`src/rtl/irq_ctrl_pkg.sv`:
```
// Shared constants for the interrupt controller: source count, register window
// offsets and STATUS field layout, common to RTL, bridge and software header.
package irq_ctrl_pkg;

    localparam int NIRQ = 6;
    localparam int ID_W = 3;

    typedef logic [NIRQ-1:0] irq_vec_t;

    localparam logic [1:0] IRQ_MASK = 2'd0;
    localparam logic [1:0] IRQ_MODE = 2'd1;
    localparam logic [1:0] IRQ_PEND = 2'd2;
    localparam logic [1:0] IRQ_STAT = 2'd3;

    localparam int STAT_VALID_BIT = 31;
    localparam int STAT_ISR_LSB   = 8;
    localparam int STAT_ID_LSB    = 0;

    localparam logic [ID_W-1:0] ID_NONE = 3'h7;

    function automatic logic [31:0] pack_status(input logic valid,
                                                input irq_vec_t isr,
                                                input logic [ID_W-1:0] id);
        logic [31:0] s;
        s = '0;
        s[STAT_VALID_BIT]            = valid;
        s[STAT_ISR_LSB +: NIRQ]      = isr;
        s[STAT_ID_LSB +: ID_W]       = valid ? id : ID_NONE;
        return s;
    endfunction

endpackage

```
`src/rtl/irq_prio_enc.sv`:
```
// Lowest-index-wins priority encoder; bit 0 is the highest priority.
// Reports ID_NONE with valid low when no bit is set.
module irq_prio_enc
    import irq_ctrl_pkg::*;
#(
    parameter int N = NIRQ
) (
    input  logic [N-1:0]    vec,
    output logic            valid,
    output logic [ID_W-1:0] id
);

    always_comb begin
        // NOTE: defaults before the loop keep every path assigned, so no latch is inferred.
        valid = 1'b0;
        id    = ID_NONE;
        for (int i = N - 1; i >= 0; i--) begin
            if (vec[i]) begin
                valid = 1'b1;
                id    = ID_W'(i);
            end
        end
    end

endmodule

```
`src/rtl/irq_ctrl.sv`:
```
// Fixed-priority interrupt controller feeding CP0 HWInt[7:2], with per-source
// mask, edge/level mode, pending and in-service tracking behind a 4-word window.
module irq_ctrl
    import irq_ctrl_pkg::*;
#(
    parameter logic [NIRQ-1:0] RST_MASK = '0
) (
    input  logic            clk,
    input  logic            rst,
    input  logic [NIRQ-1:0] irq_src,
    input  logic            sel,
    input  logic [1:0]      addr,
    input  logic            we,
    input  logic            re,
    input  logic [31:0]     din,
    output logic [31:0]     dout,
    output logic [NIRQ-1:0] hwint,
    output logic            irq_any
);

    irq_vec_t mask, mode, pend, isr, prev_src;
    irq_vec_t below_isr, eligible, ack_vec, eoi_vec, w1c, pend_next;

    logic            cand_valid, isr_valid;
    logic [ID_W-1:0] cand_id, isr_id;
    logic            wr_stb, ack, eoi;
    logic            unused_din;

    assign unused_din = ^din[31:NIRQ];

    // A write strobe always wins over a read strobe, so ack never coincides with EOI.
    assign wr_stb = sel & we;
    assign ack    = sel & re & ~we & (addr == IRQ_STAT) & cand_valid;
    assign eoi    = wr_stb & (addr == IRQ_STAT) & isr_valid;

    irq_prio_enc #(.N(NIRQ)) u_isr_enc (
        .vec   (isr),
        .valid (isr_valid),
        .id    (isr_id)
    );

    assign below_isr = isr_valid ? ((irq_vec_t'(1) << isr_id) - irq_vec_t'(1)) : '1;
    assign eligible  = pend & mask & below_isr;

    irq_prio_enc #(.N(NIRQ)) u_cand_enc (
        .vec   (eligible),
        .valid (cand_valid),
        .id    (cand_id)
    );

    assign ack_vec = ack ? (irq_vec_t'(1) << cand_id) : '0;
    assign eoi_vec = eoi ? (irq_vec_t'(1) << isr_id) : '0;
    assign w1c     = (wr_stb && addr == IRQ_PEND) ? din[NIRQ-1:0] : '0;

    // Edge bits: a new rising edge beats any clear. Level bits simply track the line.
    assign pend_next = (mode & ((irq_src & ~prev_src) | (pend & ~(w1c | ack_vec))))
                     | (~mode & irq_src);

    always_ff @(posedge clk) begin
        // NOTE: sequential state uses non-blocking assignments so every register samples pre-edge values.
        if (rst) begin
            mask     <= RST_MASK;
            mode     <= '0;
            pend     <= '0;
            isr      <= '0;
            prev_src <= '0;
            hwint    <= '0;
            irq_any  <= 1'b0;
        end else begin
            prev_src <= irq_src;
            pend     <= pend_next;
            isr      <= (isr | ack_vec) & ~eoi_vec;
            hwint    <= eligible;
            irq_any  <= |eligible;
            if (wr_stb && addr == IRQ_MASK) mask <= din[NIRQ-1:0];
            if (wr_stb && addr == IRQ_MODE) mode <= din[NIRQ-1:0];
        end
    end

    always_comb begin
        dout = '0;
        case (addr)
            IRQ_MASK: dout[NIRQ-1:0] = mask;
            IRQ_MODE: dout[NIRQ-1:0] = mode;
            IRQ_PEND: dout[NIRQ-1:0] = pend;
            IRQ_STAT: dout = pack_status(cand_valid, isr, cand_id);
            default:  dout = '0;
        endcase
    end

endmodule

```
`config.mk`:
```
export PLATFORM = asap7
export DESIGN_NAME = irq_ctrl
export DESIGN_NICKNAME = d
export VERILOG_FILES = /design/src/rtl/irq_ctrl_pkg.sv /design/src/rtl/irq_prio_enc.sv /design/src/rtl/irq_ctrl.sv
export SDC_FILE = /design/constraint.sdc
export NUM_CORES = 1
export LEC_CHECK = 0
export BUFFER_PORTS_ARGS = -buffer_cell BUFx4_ASAP7_75t_R
export CAP_MARGIN = 30
export CORE_ASPECT_RATIO = 0.6
export CORE_MARGIN = 1.5
export CORE_UTILIZATION = 46
export CORNER = WC
export DETAILED_ROUTE_END_ITERATION = 10
export GPL_TIMING_DRIVEN = 1
export PLACE_DENSITY = 0.86
export SETUP_SLACK_MARGIN = 15.0
export SLEW_MARGIN = 20
export SYNTH_ARGS = -nofsm -noshare
export SYNTH_HDL_FRONTEND = slang
export SYNTH_SLANG_ARGS = --single-unit
```
`constraint.sdc`:
```
# times in ps, capacitances in fF
create_clock -name clk -period 355 [get_ports clk]
set_input_delay 71 -clock clk [delete_from_list [all_inputs] [get_ports clk]]
set_output_delay 71 -clock clk [all_outputs]
set_load 1 [all_outputs]
```
# Word-level counts from Yosys, hierarchy flattened
# Cells that the tools add are included.
classes:
  n_addsub: 1
  eq_ne: 3
  n_shift: 2
  muxes: 31
  n_bitwise: 23
  n_reduce_logical: 5
ops:
  columns: ["op", "n"]
  rows:
  - ["$and 6x6->6", 7]
  - ["$mux 3", 9]
  - ["$mux 26", 1]
  - ["$mux 6", 4]
  - ["$not 6->6", 4]
  - ["$or 6x6->6", 4]
  - ["$pmux 6 s4", 1]
  - ["$mux 1", 12]
  - ["$shl 1x3->6 const A", 2]
  - ["$mux 2", 4]
  - ["$and 1x1->1", 7]
  - ["$reduce_or 6->1", 1]
  - ["$sub 6x1->6 const B", 1]
  - ["$eq 2x2->1 const B", 2]
  - ["$logic_and 1x1->1", 3]
  - ["$eq 2x1->1 const B", 1]
  - ["$logic_not 2->1", 1]
  - ["$not 1->1", 1]
totals:
  ff_bits: 37
  elab_cells: 72

# Depth between registers and ports, before layout
# Gate-level depths: netlist of run 1.
depth:
  depth_word: 24
  mapped_depth: 7
  ltp_nobuf: 5

# By module
# From an unflattened synthesis of run 1, not the netlist that was laid out.
hier_totals:
  cells_unflattened: 269
  area_unflattened_um2: 31.712
by_module_without_submodules:
  columns: ["mod", "n_inst", "cells_each", "area_each_um2"]
  rows:
  - ["irq_ctrl", 1, 247, 30.049]
  - ["irq_prio_enc", 2, 11, 0.831]

# Least setup slack after synthesis of run 1
# No wires, ideal clock.
synth_timing:
  path_kind: "register -> output"
  startpoint: "reg isr[1]"
  endpoint: "out dout[1]"
  arrival_ps: 317.3
  required_time_ps: 284.0
  setup_slack_ps: -33.3
  stages_incl_launch_ff: 7
  path_buffers: 1
  cell_sequence: "DFFHQNx1 BUFx6f AND3x2 NAND2x1 AO21x1 AO21x1 OA222x2"
synth_between:
  elab_chain_len: 14
  word_cells_on_any_way: 22
  classes_between: "add/sub: 1; shift: 1; mux: 19; bitwise: 1"
synth_rtl:
  columns: ["item", "line", "text"]
  rows:
  - ["start: declaration", "irq_ctrl.sv:21", "irq_vec_t mask, mode, pend, isr, prev_src;"]
  - ["start signal: assignment", "irq_ctrl.sv:72", "isr <= (isr | ack_vec) & ~eoi_vec;"]
  - ["$mux 3 (2 in a row)", "irq_prio_enc.sv:18", "if (vec[i]) begin"]
  - ["$shl 1x3->6", "irq_ctrl.sv:42", "assign below_isr = isr_valid ? ((irq_vec_t'(1) << isr_id) - irq_vec_t'(1)) : '1;"]
  - ["$sub 6x1->6", "irq_ctrl.sv:42", null]
  - ["$mux 6 (*)", "irq_ctrl.sv:42", null]
  - ["$and 6x6->6 (*)", "irq_ctrl.sv:43", "assign eligible = pend & mask & below_isr;"]
  - ["$mux 2 or $mux 1 (tied branches) (2 in a row)", "irq_prio_enc.sv:18", null]
  - ["$mux 3 or $mux 1 (tied branches) (4 in a row)", "irq_prio_enc.sv:18", null]
  - ["$mux 3 (*)", "irq_ctrl_pkg.sv:28", "s[STAT_ID_LSB +: ID_W] = valid ? id : ID_NONE;"]
  - ["$pmux 6 s4 (*)", "irq_ctrl.sv:82", "case (addr)"]
  - ["end: declaration", "irq_ctrl.sv:16", "output logic [31:0] dout,"]
# Every way passes the cells marked *; elsewhere a longest branch is shown, timed or not.

# Worst setup path after layout of run 1
layout_timing:
  startpoint: "reg isr[0]"
  endpoint: "out dout[1]"
layout_between:
  elab_chain_len: 13
  word_cells_on_any_way: 20
  classes_between: "add/sub: 1; shift: 1; mux: 17; bitwise: 1"
layout_rtl:
  columns: ["item", "line"]
  rows:
  - ["$mux 3", "irq_prio_enc.sv:18"]
  - ["$shl 1x3->6", "irq_ctrl.sv:42"]
  - ["$sub 6x1->6", "irq_ctrl.sv:42"]
  - ["$mux 6 (*)", "irq_ctrl.sv:42"]
  - ["$and 6x6->6 (*)", "irq_ctrl.sv:43"]
  - ["$mux 2 or $mux 1 (tied branches) (2 in a row)", "irq_prio_enc.sv:18"]
  - ["$mux 3 or $mux 1 (tied branches) (4 in a row)", "irq_prio_enc.sv:18"]
  - ["$mux 3 (*)", "irq_ctrl_pkg.sv:28"]
  - ["$pmux 6 s4 (*)", "irq_ctrl.sv:82"]
# Marked as above.

==> flow_summary.ini, run 1 <==
[run_status]
status = complete, but fails checks
violations = negative setup slack

[final_layout]
layout-drive-gt1-share = 0.504
final_common_cell = BUFx2
fin_nets = 393
layout_common_cells = BUFx2, DFFHQNx1, BUFx4
finalNonFillerCells = 393
stdcell_area_um2 = 41.2
num_antenna_cells = 0
syn2layout_area_growth_pct = 35.2

[sta]
finalSetupTns_ps = -1091
slew_violations = 0
min_period_ps = 520
relSlewSlack = 0.712
hold_viol = 0
tightest_slew_ps = 92.1
fin_skew_ps = 9.01
finalSetupViolCount = 19
layout_setup_ws_ps = -165
grt_setup_unrepaired = true
fin_crit_sh = 1.46
max_freq_mhz = 1920

[critical_path]
path_class = register to output port
path_buf_inv = 3
worst-path-max-fanout = 6
ff2ff_setup_slack_ps = -57
critPathRequiredTime_ps = 284
cp_slowest_stage_delay_ps = 120
setup.worst_path.end_class = output port
r2r-end = isr[5]$_SDFF_PP0_
worst_path_dominant_cell_family = flip-flops
r2r_start = isr[1]$_SDFF_PP0_
critical_path_arrival_ps = 449
cp_slowest_cell = DFFHQNx1
path_cells = BUFx3, INVx2, OR3x1, AND3x2, AO21x1, OA222x2, BUFx6f
rr_worst_depth = 6
start_kind = register

[logic_synthesis]
synth-seq-cells = 37
synth_largest_area_cell = DFFHQNx1
avgSynthCellArea_um2 = 0.121
yosys-top-cells-area = DFFHQNx1, BUFx2, NAND2x1, OA211x2, AO21x1
synth_top_cell_area_share = 0.354
synth_ff_type = DFFHQNx1
ys_warn_count = 1
syn_area_um2 = 30.5
ys_seq_area_frac = 0.354
netlist_instances = 251
asyncSetResetFlopFracSynth = 0
synth.distinct_cells = 32

[min_path]
hold_end = prev_src[5]$_SDFF_PP0_
hold_depth = 2
hp-class = primary input to register
min_from = irq_src[5]

[drt]
ant_nets = 0
viasPerCell = 6.53
routed_wl_um = 721
routedWlPerCell_um = 1.83
drt_iter0_drc = 73
firstDrtPassIters = 4
drcViolationCount = 0
dr_total_vias = 2568

[die]
io_pins = 84
die_y_um = 9.31
rows = 22
die-area_um2 = 126
die_x_um = 13.5
core_um2 = 62.2
initial_core_util = 0.490

[power]
power_frac_seq = 0.510
power_frac_comb = 0.183
p_sw_mw = 0.0506
p_per_area_nw_per_um2 = 4820
p_int_mw = 0.147
totalPowerFinal_mw = 0.199
pwr-share-clk = 0.307
p_sw_frac = 0.255
vdd_drop_max_uv = 3350
p_leak_nw = 634

[cts]
clock-sinks = 37
h-tree-depth = 2
cts-root-buf = BUFx2
clkLatencyLatePin_ps = 80
numCtsBuffers = 5
clock_path_buffers = 2
cts_hold_buf = 0
cts_tree = done
clkSlewWorstSetupHoldPaths_ps = 57

[placed_design]
port_buffers = 38
dp_hpwl_um = 575
place.gp.congestion = 0.568
dp.cells = 373
dpl_cell_area_um2 = 38.3

[global_routing]
grt_usage = 0.0715
grt_pass1_wl_um = 1160
grt_pass1_vias = 2455
grt_max_degree = 13
grt_overflow = 0

[run]
drv_cap = 0
[final cells by class]
cell class	count	area (um^2)
Tie cell	19	0.831
Fill cell	337	21.0
Inverter	19	0.846
Timing Repair Buffer	116	10.9
Sequential cell	37	10.8
Tap cell	44	1.28
Clock buffer	8	0.802
Multi-Input combinational cell	150	15.8
[power by group through the flow]
stage	combinational [mW]	sequential, mW	clock [mW]
floorplan	0.0216	0.106	0
global placement	0.0338	0.105	0
detailed placement	0.0342	0.106	0
CTS	0.0359	0.101	0.0606
global route	0.0382	0.102	0.0642
finish	0.0364	0.101	0.0609
[flip-flops by register name, indices dropped and copies added (netlist names)]
register	cells
hwint	6
irq_any	1
isr	6
mask	6
mode	6
pend	6
prev_src	6
[metrics by stage]
step                setup WS [ps]  utilization  hold WS, ps
finish                       -165        0.662         25.7
global route                 -178        0.662         20.3
CTS                          -163        0.656         25.6
detailed placement          -79.1        0.616          114
global placement            -71.9        0.616          113
floorplan                   -30.8            -         83.5
[what timing repair did]
action                                  CTS  global route
endpoints found under the setup margin   25            25
pin swaps                                21            15
endpoints found under the hold margin     0             0
cloned                                    0             0
setup buffers                            10             5
gates resized for setup                  38            15
[worst register-to-register path: cells and delay by family (launching register included)]
| family | cells | stage delay [ps] |
|---|---|---|
| AO/OA/AOI/OAI | 2 | 79 |
| flip-flops | 1 | 107 |
| buffers and inverters | 1 | 43 |
| AND/OR/NAND/NOR | 3 | 162 |
[cell usage after synthesis, types with 2 or more instances]
library cell	count
BUFx2	40
DFFHQNx1	37
NAND2x1	25
AO21x1	18
INVx1	18
OR3x1	16
OA211x2	14
AND2x2	13
NOR2x1	12
AOI21x1	11
OA21x2	8
AND3x1	6
BUFx6f	4
OAI22x1	3
OR4x1	3
OR5x1	3
AND4x1	2
AOI221x1	2
AOI22x1	2
OR2x2	2
[worst max path at each step]
stage                            startpoint       to  depth (start not counted)
after detailed placement  isr[0]$_SDFF_PP0_  dout[1]                          7
after CTS                 isr[0]$_SDFF_PP0_  dout[0]                          7
after global placement    isr[0]$_SDFF_PP0_  dout[1]                          7
after floorplan           isr[1]$_SDFF_PP0_  dout[1]                          6
final                     isr[0]$_SDFF_PP0_  dout[1]                          7
after global routing      isr[0]$_SDFF_PP0_  dout[1]                          7
[metal layers]
metal | part of all wire | GRT usage | wire length [um]
M2 | 0.39 | 0.168 | 278
M4 | 0.12 | 0.0234 | 83
M3 | 0.45 | 0.135 | 327
M7 | 0 | 0 | 0
M5 | 0.043 | 0.0207 | 31
M6 | 0 | 0 | 0
[cells by family (layout without fill, tap and decap cells)]
family / count (synthesis) / count (layout) / share of synthesized area
compound gates: 61 / 61 / 0.225
other cells: 1 / 19 / 0.00143
buf+inv: 63 / 143 / 0.143
simple gates: 89 / 89 / 0.277
flops: 37 / 37 / 0.354
Note: power is estimated with default switching activity, not from simulation.
==> inputs of run 2 (changes only) <==
--- a/config.mk
+++ b/config.mk
@@ -15,6 +15,7 @@
 export GPL_TIMING_DRIVEN = 1
 export PLACE_DENSITY = 0.86
 export SETUP_SLACK_MARGIN = 15.0
+export SKIP_LAST_GASP = 1
 export SLEW_MARGIN = 20
 export SYNTH_ARGS = -nofsm -noshare
 export SYNTH_HDL_FRONTEND = slang
==> run 2 against run 1 <==
  * The run still ends with negative setup slack unresolved
  * Core utilization grew 0.070 points
  * First-iteration DRC count shrank 14%
  * Global-route usage shrank 0.084 points
  * Worst setup slack gained 1.4 ps
  * Sequential power is essentially flat
  * Final area grew 0.11%
  * Wire length grew 0.14%
  * Via count shrank 1.3%
  * Sequential share of layout area is essentially flat
  * Hold slack lost 0.15 ps
  * Critical path depth is the same
  * Critical path type unchanged
  * Critical endpoint unchanged
==> flow_summary.ini, run 2 (same netlist as run 1, synthesis figures left out) <==
[die]
rows = 22
die-area_um2 = 126
initial_core_util = 0.490
io_pins = 84
die_x_um = 13.5
die_y_um = 9.31
core_um2 = 62.2

[final_layout]
syn2layout_area_growth_pct = 35.3
multi_input_area_um2 = 15.8
layout_common_cells = BUFx2, DFFHQNx1, BUFx4
fin_nets = 394
num_antenna_cells = 0
fillers = 342
ff_latch_area_um2 = 10.8
fin_util = 0.663
layout-drive-gt1-share = 0.506
stdcell_area_um2 = 41.3
final_common_cell = BUFx2

[global_routing]
grt_overflow = 0
grt_max_degree = 13
grt_pass1_wl_um = 1140
grt_pass1_vias = 2423
grt_usage = 0.0707

[cts]
clock_path_buffers = 2
clkSlewWorstSetupHoldPaths_ps = 57
numCtsBuffers = 5
clock-sinks = 37
h-tree-depth = 2
cts-root-buf = BUFx2
cts_tree = done
clkLatencyLatePin_ps = 81

[drt]
firstDrtPassIters = 3
routedWlPerCell_um = 1.83
dr_total_vias = 2534
viasPerCell = 6.43
drcViolationCount = 0
ant_nets = 0
routed_wl_um = 722
drt_iter0_drc = 63

[critical_path]
path_buf_inv = 3
critPathRequiredTime_ps = 284
critical_path_arrival_ps = 447
r2r_start = isr[1]$_SDFF_PP0_
worst_path_dominant_cell_family = flip-flops
cp_slowest_stage_delay_ps = 121
worst-path-max-fanout = 6
rr_worst_depth = 6
cp_slowest_cell = DFFHQNx1
path_class = register to output port
ff2ff_setup_slack_ps = -58
startpoint = isr[0]$_SDFF_PP0_
path_cells = BUFx3, INVx2, OR3x1, AND3x2, AO21x1, OA222x2, BUFx6f
r2r-end = isr[5]$_SDFF_PP0_
start_kind = register
setup.worst_path.end_class = output port

[sta]
tightest_slew_ps = 92.1
relSlewSlack = 0.712
layout_setup_ws_ps = -163
hold_viol = 0
fin_skew_ps = 8.93
slew_violations = 0
holdWs_ps = 25.6
grt_setup_unrepaired = true
finalSetupViolCount = 19
min_period_ps = 518
fin_crit_sh = 1.46
max_freq_mhz = 1930

[run_status]
status = complete, but fails checks
violations = negative setup slack

[run]
drv_cap = 0

[min_path]
hold_end = prev_src[5]$_SDFF_PP0_
hp-class = primary input to register
hold_depth = 2
min_from = irq_src[5]

[placed_design]
dp_hpwl_um = 575
place.gp.congestion = 0.568
post-place-ws_ps = -79.1
dpl_cell_area_um2 = 38.3
port_buffers = 38

[power]
p_per_area_nw_per_um2 = 4810
p_leak_nw = 634
totalPowerFinal_mw = 0.199
vdd_drop_max_uv = 3360
run 2: cell type report:
cell class              count  share of cell area
multi-input cells         150               0.383
tie cells                  19              0.0201
flip-flops and latches     37               0.261
clock buffers               8              0.0194
repair buffers            117               0.265
inverters                  19              0.0205
well taps                  44              0.0311
run 2: where the power goes:
group	internal, mW	leakage (nW)	total, mW	switching (mW)
Combinational	0.0193	523	0.0363	0.0165
Clock	0.0284	12.7	0.0610	0.0325
Sequential	0.0996	98.3	0.101	0.00162
Total	0.147	634	0.199	0.0507
run 2: metal layers:
metal | global-route usage | share of wire | wire length (um) | vias to the layer above
M7 | 0 | 0 | 0 | -
M6 | 0 | 0 | 0 | 0
M5 | 0.0200 | 0.042 | 30 | 0
M4 | 0.0237 | 0.12 | 86 | 40
M3 | 0.133 | 0.46 | 331 | 187
M2 | 0.168 | 0.38 | 274 | 1307
M1 | - | - | - | 1000
run 2: worst max path at each step:
stage | end | slack (ps) | cells after the start
floorplan | dout[1] | -31 | 6
global placement | dout[1] | -72 | 7
detailed placement | dout[1] | -79 | 7
CTS | dout[0] | -163 | 7
global route | dout[31] | -178 | 8
finish | dout[1] | -163 | 7
run 2: timing repair:
item                                    in CTS  in global routing
resized for setup                           29                 23
setup buffers                               10                  7
pin swaps                                   21                 12
endpoints found under the setup margin      25                 25
hold buffers                                 0                  0
run 2: metrics by stage:
stage / setup TNS [ps] / std cells
after detailed placement: -722 / 373
after global routing: -1315 / 394
after global placement: -624 / 373
after CTS: -1148 / 391
after floorplan: -72.5 / 269
final: -1110 / 394
==> inputs of run 3 (changes only) <==
--- a/config.mk
+++ b/config.mk
@@ -14,7 +14,8 @@
 export DETAILED_ROUTE_END_ITERATION = 10
 export GPL_TIMING_DRIVEN = 1
 export PLACE_DENSITY = 0.86
-export SETUP_SLACK_MARGIN = 15.0
+export REMOVE_ABC_BUFFERS = 1
+export SETUP_SLACK_MARGIN = 40.0
 export SKIP_LAST_GASP = 1
 export SLEW_MARGIN = 20
 export SYNTH_ARGS = -nofsm -noshare
==> run 3 against run 2 <==
  * Highest routed layer unchanged
  * Wire length rose by 1.4%
  * The flow still finishes with violations (negative setup slack)
  * Maximum frequency fell by 2.0%
  * Count of clock-buffer cells in the layout fell by 1
  * Power fell by 6.5%
  * Sequential power barely moved
  * Hold slack got worse by 3.2 ps
==> flow_summary.ini, run 3 (same netlist as run 1, synthesis figures left out) <==
[run_status]
status = complete, but fails checks
violations = negative setup slack

[power]
p_leak_nw = 629
p_per_area_nw_per_um2 = 4510
totalPowerFinal_mw = 0.186
vdd_drop_max_uv = 2200

[drt]
dr_total_vias = 2519
ant_nets = 0
drt_iter0_drc = 66
routed_wl_um = 732
drcViolationCount = 0
routedWlPerCell_um = 1.83
viasPerCell = 6.30
firstDrtPassIters = 3

[sta]
slew_violations = 0
grt_setup_unrepaired = true
layout_setup_ws_ps = -174
fin_skew_ps = 6.60
relSlewSlack = 0.741
fin_crit_sh = 1.49
hold_viol = 0
finalSetupViolCount = 23
max_freq_mhz = 1890
min_period_ps = 529
tightest_slew_ps = 82.9

[critical_path]
path_class = register to output port
r2r-end = isr[5]$_SDFF_PP0_
setup.worst_path.end = dout[1]
worst-path-max-fanout = 6
r2r_start = isr[1]$_SDFF_PP0_
critPathRequiredTime_ps = 284
rr_worst_depth = 6
ff2ff_setup_slack_ps = -75
critical_path_arrival_ps = 458
startpoint = isr[1]$_SDFF_PP0_
start_kind = register
setup.worst_path.end_class = output port

[die]
die_y_um = 9.31
initial_core_util = 0.490
core_um2 = 62.2
rows = 22
io_pins = 84
die_x_um = 13.5
die-area_um2 = 126

[final_layout]
layout_common_cells = BUFx2, DFFHQNx1, BUFx4
fillers = 313
layout-drive-gt1-share = 0.500
fin_nets = 401
syn2layout_area_growth_pct = 34.9
final_common_cell = BUFx2
finalNonFillerCells = 400
stdcell_area_um2 = 41.1
fin_util = 0.661
num_antenna_cells = 0

[global_routing]
grt_pass1_wl_um = 1120
grt_max_degree = 16
grt_pass1_vias = 2304
grt_usage = 0.0694
grt_overflow = 0

[cts]
clkLatencyLatePin_ps = 78
cts-root-buf = BUFx2
clkSlewWorstSetupHoldPaths_ps = 50
numCtsBuffers = 5
cts_hold_buf = 0
cts_tree = done
h-tree-depth = 2
clock_path_buffers = 2
clock-sinks = 37

[run]
drv_cap = 0

[placed_design]
place.gp.congestion = 0.582
dpl_cell_area_um2 = 38.2
dp.cells = 372
dp_hpwl_um = 587
port_buffers = 38

[min_path]
hp-class = primary input to register
min_from = rst
run 3: final cells by class:
type                    count  area [um^2]  area share
inverters                  19        0.875      0.0213
tie cells                  19        0.831      0.0202
clock buffers               7        0.554      0.0135
well taps                  44         1.28      0.0312
flip-flops and latches     37         10.8       0.262
multi-input cells         150         15.5       0.378
repair buffers            124         11.3       0.274
run 3: through the flow:
step	worst slack, ps	hold slack (ps)	setup TNS, ps
final	-174	22.4	-1429
after global routing	-186	19.8	-1619
after CTS	-169	23.5	-1171
after detailed placement	-73.8	113	-684
after global placement	-71.3	113	-625
after floorplan	-60.0	62.3	-229
run 3: how the worst min path moves through the flow:
stage,depth (start not counted),to,slack (ps)
CTS,2,irq_any$_SDFF_PP0_,24
detailed placement,2,pend[0]$_SDFF_PP0_,113
global route,2,irq_any$_SDFF_PP0_,20
global placement,2,pend[0]$_SDFF_PP0_,113
finish,2,irq_any$_SDFF_PP0_,22
floorplan,1,irq_any$_SDFF_PP0_,62
run 3: timing repair:
action / CTS / global route
gates resized for setup: 23 / 13
pin swaps: 4 / 17
setup buffers: 11 / 10
endpoints found under the setup margin: 29 / 29
run 3: critical path, cell delays in order (launching register included):
cell and delay (ps):
DFFHQNx1 115, AND3x4 66, AOI22x1 28, AND3x2 52, AO21x1 35, OA222x2 56
BUFx6f 26
run 3: per-layer routing:
layer,GRT usage,vias to the layer above,wire length (um)
M4,0.0266,41,81
M2,0.161,1281,289
M7,0,-,0
M5,0.0262,0,38
M3,0.126,184,322
M1,-,1013,-
M6,0,0,0
run 3: where the power goes:
group / switching, mW / leakage [nW] / internal (mW) / total [mW]
Sequential: 0.00166 / 98.3 / 0.0996 / 0.101
Clock: 0.0301 / 7.54 / 0.0174 / 0.0475
Combinational: 0.0165 / 523 / 0.0198 / 0.0367
